===== src/rtl/group_change_scanner.sv =====
// Purpose: scan the 16 groups of a 128-to-8 mux and queue {group, data} events for groups whose value changed.
// Latency: one group per DWELL+1 cycles; an event is visible at the FIFO head on the cycle after its sample.
// Backpressure: events wait in a FWFT FIFO; a change seen while the FIFO is full sets sticky overflow and is retried next sweep.

// Generic first-word-fall-through FIFO; a push while full is taken only together with a pop.
module gcs_fifo #(
  parameter int WIDTH = 12,
  parameter int DEPTH = 4
) (
  input  logic             clk,
  input  logic             rst_n,
  input  logic             push,
  input  logic [WIDTH-1:0] push_dat,
  input  logic             pop,
  output logic [WIDTH-1:0] head_dat,
  output logic             full,
  output logic             empty
);
  localparam int AW = $clog2(DEPTH);

  logic [WIDTH-1:0] mem [DEPTH];
  logic [AW:0]      wr_ptr;
  logic [AW:0]      rd_ptr;
  logic             push_ok;
  logic             pop_ok;

  assign empty    = (wr_ptr == rd_ptr);
  assign full     = (wr_ptr[AW] != rd_ptr[AW]) && (wr_ptr[AW-1:0] == rd_ptr[AW-1:0]);
  assign pop_ok   = pop && !empty;
  assign push_ok  = push && (!full || pop_ok);
  assign head_dat = mem[rd_ptr[AW-1:0]];

  // Read/write pointers with an extra wrap bit to tell full from empty.
  always_ff @(posedge clk or negedge rst_n) begin
    if (!rst_n) begin
      wr_ptr <= '0;
      rd_ptr <= '0;
    end else begin
      if (push_ok) wr_ptr <= wr_ptr + 1'b1;
      if (pop_ok)  rd_ptr <= rd_ptr + 1'b1;
    end
  end

  // Storage is cleared on reset so the head reads zero until the first push.
  always_ff @(posedge clk or negedge rst_n) begin
    if (!rst_n) begin
      for (int i = 0; i < DEPTH; i++) mem[i] <= '0;
    end else if (push_ok) begin
      mem[wr_ptr[AW-1:0]] <= push_dat;
    end
  end
endmodule

module group_change_scanner #(
  parameter int DWELL      = 2,
  parameter int FIFO_DEPTH = 4
) (
  input  logic       iClk,
  input  logic       iRst_n,
  input  logic       iEnable,
  output logic [3:0] ovSel,
  input  logic [7:0] ivGroupData,
  output logic       oEvtValid,
  output logic [3:0] ovEvtGroup,
  output logic [7:0] ovEvtData,
  input  logic       iEvtReady,
  output logic       oOverflow,
  input  logic       iClrOverflow,
  output logic       oBaselineValid,
  output logic       oSweepDone
);
  typedef enum logic [1:0] {IDLE, SETTLE, SAMPLE} state_t;

  localparam logic [3:0] DWELL_LAST = 4'(DWELL - 1);

  state_t     state;
  state_t     state_nxt;
  logic [3:0] dwell_cnt;
  logic [3:0] dwell_cnt_nxt;
  logic [3:0] sel_nxt;
  logic       sample_vld;

  logic [7:0]  shadow [16];
  logic        differs;
  logic        can_accept;
  logic        evt_push;
  logic        evt_pop;
  logic        ovf_set;
  logic        shadow_wr;
  logic        fifo_full;
  logic        fifo_empty;
  logic [11:0] head_dat;

  // Sequencer registers: state, dwell counter and the mux select.
  always_ff @(posedge iClk or negedge iRst_n) begin
    if (!iRst_n) begin
      state     <= IDLE;
      dwell_cnt <= '0;
      ovSel     <= '0;
    end else begin
      state     <= state_nxt;
      dwell_cnt <= dwell_cnt_nxt;
      ovSel     <= sel_nxt;
    end
  end

  // Next-state: hold the select DWELL cycles, sample once, then advance or park in IDLE.
  always_comb begin
    state_nxt     = state;
    dwell_cnt_nxt = dwell_cnt;
    sel_nxt       = ovSel;
    sample_vld    = 1'b0;
    case (state)
      IDLE: begin
        sel_nxt = 4'd0;
        if (iEnable) begin
          state_nxt     = SETTLE;
          dwell_cnt_nxt = 4'd0;
        end
      end
      SETTLE: begin
        if (dwell_cnt == DWELL_LAST) begin
          state_nxt = SAMPLE;
        end else begin
          dwell_cnt_nxt = dwell_cnt + 4'd1;
        end
      end
      SAMPLE: begin
        sample_vld    = 1'b1;
        dwell_cnt_nxt = 4'd0;
        if (!iEnable) begin
          state_nxt = IDLE;
          sel_nxt   = 4'd0;
        end else begin
          state_nxt = SETTLE;
          sel_nxt   = ovSel + 4'd1;
        end
      end
      default: begin
        state_nxt = IDLE;
        sel_nxt   = 4'd0;
      end
    endcase
  end

  assign oSweepDone = sample_vld && (ovSel == 4'd15);
  assign evt_pop    = oEvtValid && iEvtReady;

  // Change detection: a refused change leaves the shadow stale so the next sweep finds it again.
  always_comb begin
    differs    = (ivGroupData != shadow[ovSel]);
    can_accept = !fifo_full || evt_pop;
    evt_push   = sample_vld && oBaselineValid && differs && can_accept;
    ovf_set    = sample_vld && oBaselineValid && differs && !can_accept;
    shadow_wr  = sample_vld && (!oBaselineValid || evt_push);
  end

  // Shadow copy of the last accepted value of each group.
  always_ff @(posedge iClk or negedge iRst_n) begin
    if (!iRst_n) begin
      for (int i = 0; i < 16; i++) shadow[i] <= '0;
    end else if (shadow_wr) begin
      shadow[ovSel] <= ivGroupData;
    end
  end

  // Baseline flag: set after a complete sweep, dropped whenever scanning stops.
  always_ff @(posedge iClk or negedge iRst_n) begin
    if (!iRst_n) begin
      oBaselineValid <= 1'b0;
    end else if (sample_vld) begin
      if (!iEnable)             oBaselineValid <= 1'b0;
      else if (ovSel == 4'd15)  oBaselineValid <= 1'b1;
    end
  end

  // Sticky overflow; a new overflow in the same cycle beats the clear.
  always_ff @(posedge iClk or negedge iRst_n) begin
    if (!iRst_n) begin
      oOverflow <= 1'b0;
    end else if (ovf_set) begin
      oOverflow <= 1'b1;
    end else if (iClrOverflow) begin
      oOverflow <= 1'b0;
    end
  end

  gcs_fifo #(
    .WIDTH (12),
    .DEPTH (FIFO_DEPTH)
  ) u_evt_fifo (
    .clk      (iClk),
    .rst_n    (iRst_n),
    .push     (evt_push),
    .push_dat ({ovSel, ivGroupData}),
    .pop      (evt_pop),
    .head_dat (head_dat),
    .full     (fifo_full),
    .empty    (fifo_empty)
  );

  assign oEvtValid  = !fifo_empty;
  assign ovEvtGroup = head_dat[11:8];
  assign ovEvtData  = head_dat[7:0];
endmodule


===== config.mk =====
export PLATFORM = asap7
export DESIGN_NAME = group_change_scanner
export DESIGN_NICKNAME = d
export VERILOG_FILES = /design/src/rtl/group_change_scanner.sv
export SDC_FILE = /design/constraint.sdc
export NUM_CORES = 1
export LEC_CHECK = 0
export ABC_CLOCK_PERIOD_IN_PS = 415
export CAP_MARGIN = 20
export CORE_UTILIZATION = 47
export CORNER = BC
export CTS_BUF_LIST = BUFx2_ASAP7_75t_R
export CTS_CLUSTER_SIZE = 24
export DETAILED_ROUTE_END_ITERATION = 8
export DONT_BUFFER_PORTS = 1
export GPL_ROUTABILITY_DRIVEN = 0
export GPL_TIMING_DRIVEN = 0
export SLEW_MARGIN = 20
export SYNTH_ARGS = -nofsm -noshare
export SYNTH_HDL_FRONTEND = slang
export SYNTH_SLANG_ARGS = --single-unit

===== constraint.sdc =====
# times in ps, capacitances in fF
create_clock -name iClk -period 415 [get_ports iClk]
set_input_delay 62.25 -clock iClk [delete_from_list [all_inputs] [get_ports iClk]]
set_output_delay 62.25 -clock iClk [all_outputs]
set_load 10 [all_outputs]

==> impl_results.md, run 1 <==
- #FFs+latches synth: 194
- Leak Pwr: between 90 and 100 nW
- DRC viols: 0
- Area grow syn2layout: 10.1%
- CTS tree: built
- Worst setup SP type: flop
- Core box area: 351 um^2
- Maximum vdd ir drop: 2910 uV
- Clock Power Share: about a fifth
- # Max-Cap Violations: 0
- Final Total Pwr: between 1.5 and 2 mW
- First-pass GRT wire length: 6930 um
- Max Slew Vio Count: 0
- CP max FO: 19
- CTS buffer count: 17
- Fin. Hold Viols: 0
- Post-route non-filler standard cell count: 1593
- DR WL/cell: 3.04 um
- Crit path kind: flop to primary output
- Status: completed
- CP max stage cell: DFFASRHQNx1
- Final wirelength: 4840 um
- Pin count of the biggest net entering global routing: 195
- Sw Pwr: a little over 700 uW
- Commonest cells after routing, fill and taps aside: DFFASRHQNx1, TIEHIx1, AO21x1
- Largest stage delay, worst path: 52 ps
- Fill cell total of the finished layout: 1933
- CP Cell Sequence: BUFx2 -> BUFx2 -> OR3x2 -> OR3x1 -> BUFx2 -> INVx2 -> BUFx4f
- H-tree depth: 4
- Synthesis Warnings: 1
- Via density per instance: 8.38
- Max Clock Freq: 2520 MHz
- CTS root buf: BUFx2
- Vias in the first global route: about 11000
- Max transition margin: 52.0%
- Sequential share of power: 40.6%
- Final net count: around 1500
- Post-DRT Antenna Nets: 0
- GR Overflow Total: 0
- Syn Area/Cell: 0.138 um^2
- Drt initial violations: 345
- Logic pwr share: 38.2%
- HP Class: primary input to flop
- Die W: about 21 um
- Setup Skew: 9.74 ps
- CTS sink cnt: 194
- Sw Ratio: about two fifths
- Clk slew on worst S/H paths: 42 ps
- Die ar.: 437 um^2
- Yosys cell types: 34
- Deepest clock path buffer count: 2
- Worst-Margin Slew: 154 ps
- Share of cells above drive strength 1: 19.3%
- Most frequent CP cell: BUFx2
- Die Span Y: 20.9 um
- Drt first pass iters: 4
- Crit path capture type: primary output
- Tcrit/Tclk final: between 90% and 100%
- Initial Util: ~48%
- Flop2flop setup slack: 28 ps
- Int Pwr: 1.00 mW
- Placed cell count: between 1500 and 2000
- Gr usage total: between 10% and 20%
- I/O Pins: 33
- Port Buffers: 0
- Critical Path AT: 335 ps
- Via count: 13400
- Antenna cells: 0
- Cell Pwr Density: 9210 nW/um^2
- Synthesized area: 168 um^2
- Detailed placement HPWL: 3400 um
- Synth Instances: 1219
- CP required: approximately 350 ps
- Setup tns final: 0 ps
- Final worst path period need: a little under 400 ps
- Worst-skew pair later-pin latency: 72 ps
- Seq/Total Area, Yosys: a little over two fifths
- Setup violators final: 0
- RSZ-0062 raised after global routing: no
- Row count: 69
-- Yosys cell counts --
master | count | share of area [%]
OR2x2 | 9 | 0.47
OA211x2 | 54 | 3.7
AND2x2 | 21 | 1.1
OA21x2 | 12 | 0.73
OA22x2 | 1 | 0.087
BUFx3 | 14 | 0.73
AND3x1 | 127 | 6.6
OA31x2 | 1 | 0.13
NOR2x1 | 47 | 2.4
NAND3x2 | 1 | 0.17
AO21x1 | 148 | 7.7
BUFx4f | 3 | 0.21
DFFASRHQNx1 | 194 | 44
BUFx2 | 92 | 4.0
AND4x1 | 61 | 3.7
TIEHIx1 | 1 | 0.026
NAND2x1 | 86 | 4.5
NAND3x1 | 3 | 0.29
NOR3x1 | 3 | 0.29
OR4x1 | 29 | 1.8
AOI21x1 | 92 | 6.4
NAND2x2 | 13 | 1.1
INVx1 | 103 | 2.7
AND5x2 | 2 | 0.35
AOI211x1 | 16 | 1.7
AND5x1 | 5 | 0.35
AO21x2 | 1 | 0.061
XNOR2x2 | 7 | 0.67
BUFx6f | 2 | 0.17
INVx2 | 1 | 0.035
XOR2x2 | 2 | 0.19
OR3x1 | 45 | 2.3
AO32x1 | 10 | 0.69
OAI21x1 | 13 | 0.90
-- area by class of cell --
class | instances | area [um^2] | share of cell area [%]
flip-flops and latches | 194 | 73.5 | 39.7
clock inverters | 14 | 1.71 | 0.922
repair buffers | 13 | 1.57 | 0.851
plain buffers | 109 | 8.47 | 4.58
inverters | 104 | 4.58 | 2.47
clock buffers | 18 | 1.31 | 0.709
well taps | 138 | 4.02 | 2.17
tie cells | 194 | 8.49 | 4.58
multi-input cells | 809 | 81.4 | 44.0
-- sequential cells by signal (all words and copies together) (netlist names) --
signal / cells
u_evt_fifo.rd_ptr: 3
ovSel: 4
shadow: 128
u_evt_fifo.wr_ptr: 3
u_evt_fifo.mem: 48
oOverflow: 1
state: 2
oBaselineValid: 1
dwell_cnt: 4
-- power groups by stage --
stage / combinational (mW) / sequential [mW] / clock, mW
after CTS: 0.638 / 0.693 / 0.366
final: 0.651 / 0.693 / 0.362
after detailed placement: 0.621 / 0.709 / 0
after floorplan: 0.528 / 0.701 / 0
after global routing: 0.670 / 0.696 / 0.385
after global placement: 0.619 / 0.709 / 0
-- final timing paths --
kind,startpoint,depth (start not counted),endpoint
setup / recovery,ovSel[1]$_DFFE_PN0N_,7,oSweepDone
hold / removal,iEnable,2,ovSel[3]$_DFFE_PN0N_
setup reg to reg,ovSel[0]$_DFFE_PN0N_,13,shadow[52]$_DFFE_PN0P_
hold reg to reg,u_evt_fifo.mem[20]$_DFFE_PN0P_,1,u_evt_fifo.mem[20]$_DFFE_PN0P_
max in group asynchronous,iRst_n,5,shadow[57]$_DFFE_PN0P_
min in group asynchronous,iRst_n,3,shadow[8]$_DFFE_PN0P_
-- routing by layer --
| layer | wire length (um) | global-route usage, % | up-vias |
|---|---|---|---|
| M1 | - | - | 4523 |
| M2 | 1770 | 31.5 | 7693 |
| M3 | 2460 | 27.6 | 1035 |
| M4 | 532 | 3.88 | 100 |
| M5 | 82 | 2.06 | 6 |
| M6 | 4 | 0 | 0 |
| M7 | 0 | 0 | - |
-- through the flow --
| step | hold WS (ps) | cell area [um^2] | setup WS, ps | util (%) |
|---|---|---|---|---|
| floorplan | 36.9 | 177 | 102 | - |
| global placement | 38.2 | 181 | 47.4 | 51.4 |
| detailed placement | 38.8 | 181 | 47.2 | 51.4 |
| CTS | 0.657 | 184 | 0.664 | 52.4 |
| global route | 0.483 | 185 | 4.09 | 52.7 |
| finish | 6.79 | 185 | 18.2 | 52.7 |
-- what timing repair did --
item                       CTS  global route
setup buffers                0             2
setup endpoints to repair    1             1
hold buffers                 5             4
hold endpoints to repair   202            26
-- critical path: cells and delay by family (launching register included) --
family,cells,cell delay (ps)
simple gates,2,68
flops,1,52
buf+inv,5,135
-- cell families (layout without fill, tap and decap cells) --
| group | Yosys count | in the layout | share of synthesized area, % |
|---|---|---|---|
| and+or+nand+nor | 452 | 452 | 25.5 |
| AOI/OAI and AO/OA | 348 | 348 | 22.1 |
| buffers and inverters | 215 | 258 | 7.81 |
| DFF | 194 | 194 | 43.7 |
| xor gates and xnor gates | 9 | 9 | 0.859 |
| other | 1 | 194 | 0.0260 |
(Power assumes the default switching activity.)
==> run 2: changes to the inputs <==
--- a/config.mk
+++ b/config.mk
@@ -8,3 +8,3 @@
 export ABC_CLOCK_PERIOD_IN_PS = 415
-export CAP_MARGIN = 20
+export CAP_MARGIN = 10
 export CORE_UTILIZATION = 47
==> constraint.sdc (replaced) <==
# times in ps, capacitances in fF
create_clock -name iClk -period 415 [get_ports iClk]
set_input_delay 0 -clock iClk [delete_from_list [all_inputs] [get_ports iClk]]
set_output_delay 0 -clock iClk [all_outputs]
set_load 10 [all_outputs]
==> run 2 against run 1 <==
Sequential share of layout area fell by 1.1 points. Clock power barely moved. Final area rose by 2.8%. Critical path type is now flop to flop. Largest power group unchanged.
==> impl_results.md, run 2 (synthesized netlist as in run 1, its figures left out) <==
- # Max-Cap Violations: 0 (unchanged)
- Drt initial violations: 333 (-3.5%)
- GR Overflow Total: 0 (unchanged)
- Final hold slack: 4.94 ps (-1.86 ps)
- Pre-CTS WS: 47.2 ps (unchanged)
- Crit path kind: flop to flop
- Die ar.: 437 um^2 (unchanged)
- Setup violators final: 0 (unchanged)
- Crit path capture type: flop
- Core Util, Final: 54.2% (+1.5 points)
- Final Total Pwr: 1.72 mW (+1.0%)
- Row count: 69 (unchanged)
- RSZ-0062 raised after global routing: no
- Max Slew Vio Count: 0 (unchanged)
- Post-DRT Antenna Nets: 0 (unchanged)
- Final setup margin: 30.4 ps (+12.2 ps)
- CP Cell Sequence: INVx1 -> BUFx2 -> NAND2x1 -> AO32x1 -> OR4x1 -> AND5x1 -> AND5x2 -> BUFx3 -> AO21x1 -> BUFx3 -> NAND2x2 -> AO21x1 -> BUFx2
- Core box area: 351 um^2 (unchanged)
- Detailed placement HPWL: 3400 um (unchanged)
- Post-route non-filler standard cell count: 1665 (+4.5%)
- DRC viols: 0 (unchanged)
- Port Buffers: 0 (unchanged)
- Placed cell count: 1550 (unchanged)
- Logic pwr share: 38.8% (+0.6 points)
- Largest registers: shadow x128, u_evt_fifo.mem x48
- CP max stage cell: DFFASRHQNx1
- Initial Util: 47.9% (unchanged)
- Via count: 13700 (+2.8%)
- CP delay by family, top: buffers and inverters
- Leak Pwr: 103 nW (+3.2%)
- Fin. Hold Viols: 0 (unchanged)
- Pin count of the biggest net entering global routing: 190 (-2.6%)
- Dpl cell area: 181 um^2 (unchanged)
- Status: completed
- Deepest clock path buffer count: 2 (unchanged)
- Cell Pwr Density: 9050 nW/um^2 (-1.7%)
- Multi-input gate area: 81.4 um^2 (about the same)
- CP max FO: 10 (-9)
- Max reg flops: 128 (unchanged)
- Die Span Y: 20.9 um (unchanged)
- Critical Path AT: 443 ps (+109 ps)
- H-tree depth: 4 (unchanged)
- DR WL/cell: 3.00 um (-1.3%)
- I/O Pins: 33 (unchanged)
- Fill cell total of the finished layout: 1961 (+1.4%)
- Worst-skew pair later-pin latency: 72 ps (about the same)
- Setup tns final: 0 ps (unchanged)
- Sequential share of power: 40.2% (-0.4 points)
- Top reg by flops: shadow
- Area grow syn2layout: 13.2%
- Largest stage delay, worst path: 63 ps (+11 ps)
- WP buf/inv: 5 (unchanged)
- Area of all placed cells without fillers: 190 um^2 (+2.8%)
- Commonest cells after routing, fill and taps aside: DFFASRHQNx1, TIEHIx1, BUFx2
- Sw Pwr: 710 uW (+0.77%)
- Clk slew on worst S/H paths: 40 ps (-2 ps)
- CTS tree: built
- Share of cells above drive strength 1: 23.0% (+3.7 points)
- CTS buffer count: 17 (unchanged)
- CTS root buf: BUFx2
- First-pass GRT wire length: 7160 um (+3.4%)
- Tcrit/Tclk final: 92.7% (-2.9 points)
- Maximum vdd ir drop: 3120 uV (+7.1%)
- HP Class: primary input to flop
- Final wirelength: 4990 um (+3.1%)
- Max transition margin: 56.1% (+4.1 points)
- Clock Power Share: 21.0% (-0.2 points)
- Setup Skew: 9.25 ps (-0.486 ps)
- Max Clock Freq: 2600 MHz (+3.2%)
- Worst setup SP type: flop
- Sw Ratio: 41.2% (-0.11 points)
- Die W: 20.9 um (unchanged)
- Antenna cells: 0 (unchanged)
- Final net count: 1527 (+4.9%)
- Register area: 73.5 um^2 (unchanged)
- Int Pwr: 1.01 mW (+1.2%)
- Vias in the first global route: 11300 (+4.3%)
- CP required: 473 ps (+121 ps)
- Worst-Margin Slew: 140 ps (-13.3 ps)
- Via density per instance: 8.25 (-1.6%)
- Gr usage total: 13.8% (+0.47 points)
- Final worst path period need: 385 ps (-12.2 ps)
- Drt first pass iters: 4 (unchanged)
- CTS sink cnt: 194 (unchanged)
-- run 2: area by class of cell --
| cell class | instances | area share (%) |
|---|---|---|
| multi-input cells | 809 | 42.8 |
| flip-flops and latches | 194 | 38.6 |
| plain buffers | 111 | 4.50 |
| tie cells | 194 | 4.46 |
| repair buffers | 83 | 3.55 |
| inverters | 104 | 2.40 |
| well taps | 138 | 2.11 |
| clock inverters | 14 | 0.896 |
| clock buffers | 18 | 0.689 |
-- run 2: repair_timing --
action	in CTS	in global routing
hold endpoints to repair	368	11
hold buffers	79	2
setup buffers	0	0
-- run 2: worst paths after layout --
| check | from | slack [ps] | endpoint | cells after the start |
|---|---|---|---|---|
| setup / recovery | ovSel[0]$_DFFE_PN0N_ | 30 | shadow[86]$_DFFE_PN0P_ | 13 |
| hold / removal | ivGroupData[2] | 5 | u_evt_fifo.mem[35]$_DFFE_PN0P_ | 6 |
| setup reg to reg | ovSel[0]$_DFFE_PN0N_ | 30 | shadow[86]$_DFFE_PN0P_ | 13 |
| hold reg to reg | u_evt_fifo.mem[20]$_DFFE_PN0P_ | 39 | u_evt_fifo.mem[20]$_DFFE_PN0P_ | 1 |
| max in group asynchronous | iRst_n | 288 | u_evt_fifo.mem[8]$_DFFE_PN0P_ | 9 |
| min in group asynchronous | iRst_n | 12 | dwell_cnt[2]$_DFFE_PN0P_ | 8 |
-- run 2: worst reg2reg max path, stage delays in order (launching register included) --
cell and delay, ps:
DFFASRHQNx1 63, INVx1 22, BUFx2 46, NAND2x1 17
AO32x1 33, OR4x1 29, AND5x1 17, AND5x2 29
BUFx3 25, AO21x1 20, BUFx3 20, NAND2x2 21
AO21x1 19, BUFx2 13
-- run 2: metal layers --
| metal | global-route usage [%] | vias to the layer above | share of wire [%] | wire, um |
|---|---|---|---|---|
| M1 | - | 4667 | - | - |
| M2 | 32.0 | 7824 | 35 | 1760 |
| M3 | 28.5 | 1141 | 50 | 2500 |
| M4 | 4.23 | 97 | 12 | 623 |
| M5 | 2.72 | 2 | 2.2 | 112 |
| M6 | 0 | 0 | 0 | 0 |
| M7 | 0 | - | 0 | 0 |
-- run 2: power groups by stage --
stage / logic, mW / registers [mW] / clock network (mW)
global placement: 0.619 / 0.709 / 0
floorplan: 0.528 / 0.701 / 0
global route: 0.689 / 0.696 / 0.385
CTS: 0.657 / 0.693 / 0.366
finish: 0.669 / 0.693 / 0.361
detailed placement: 0.621 / 0.709 / 0
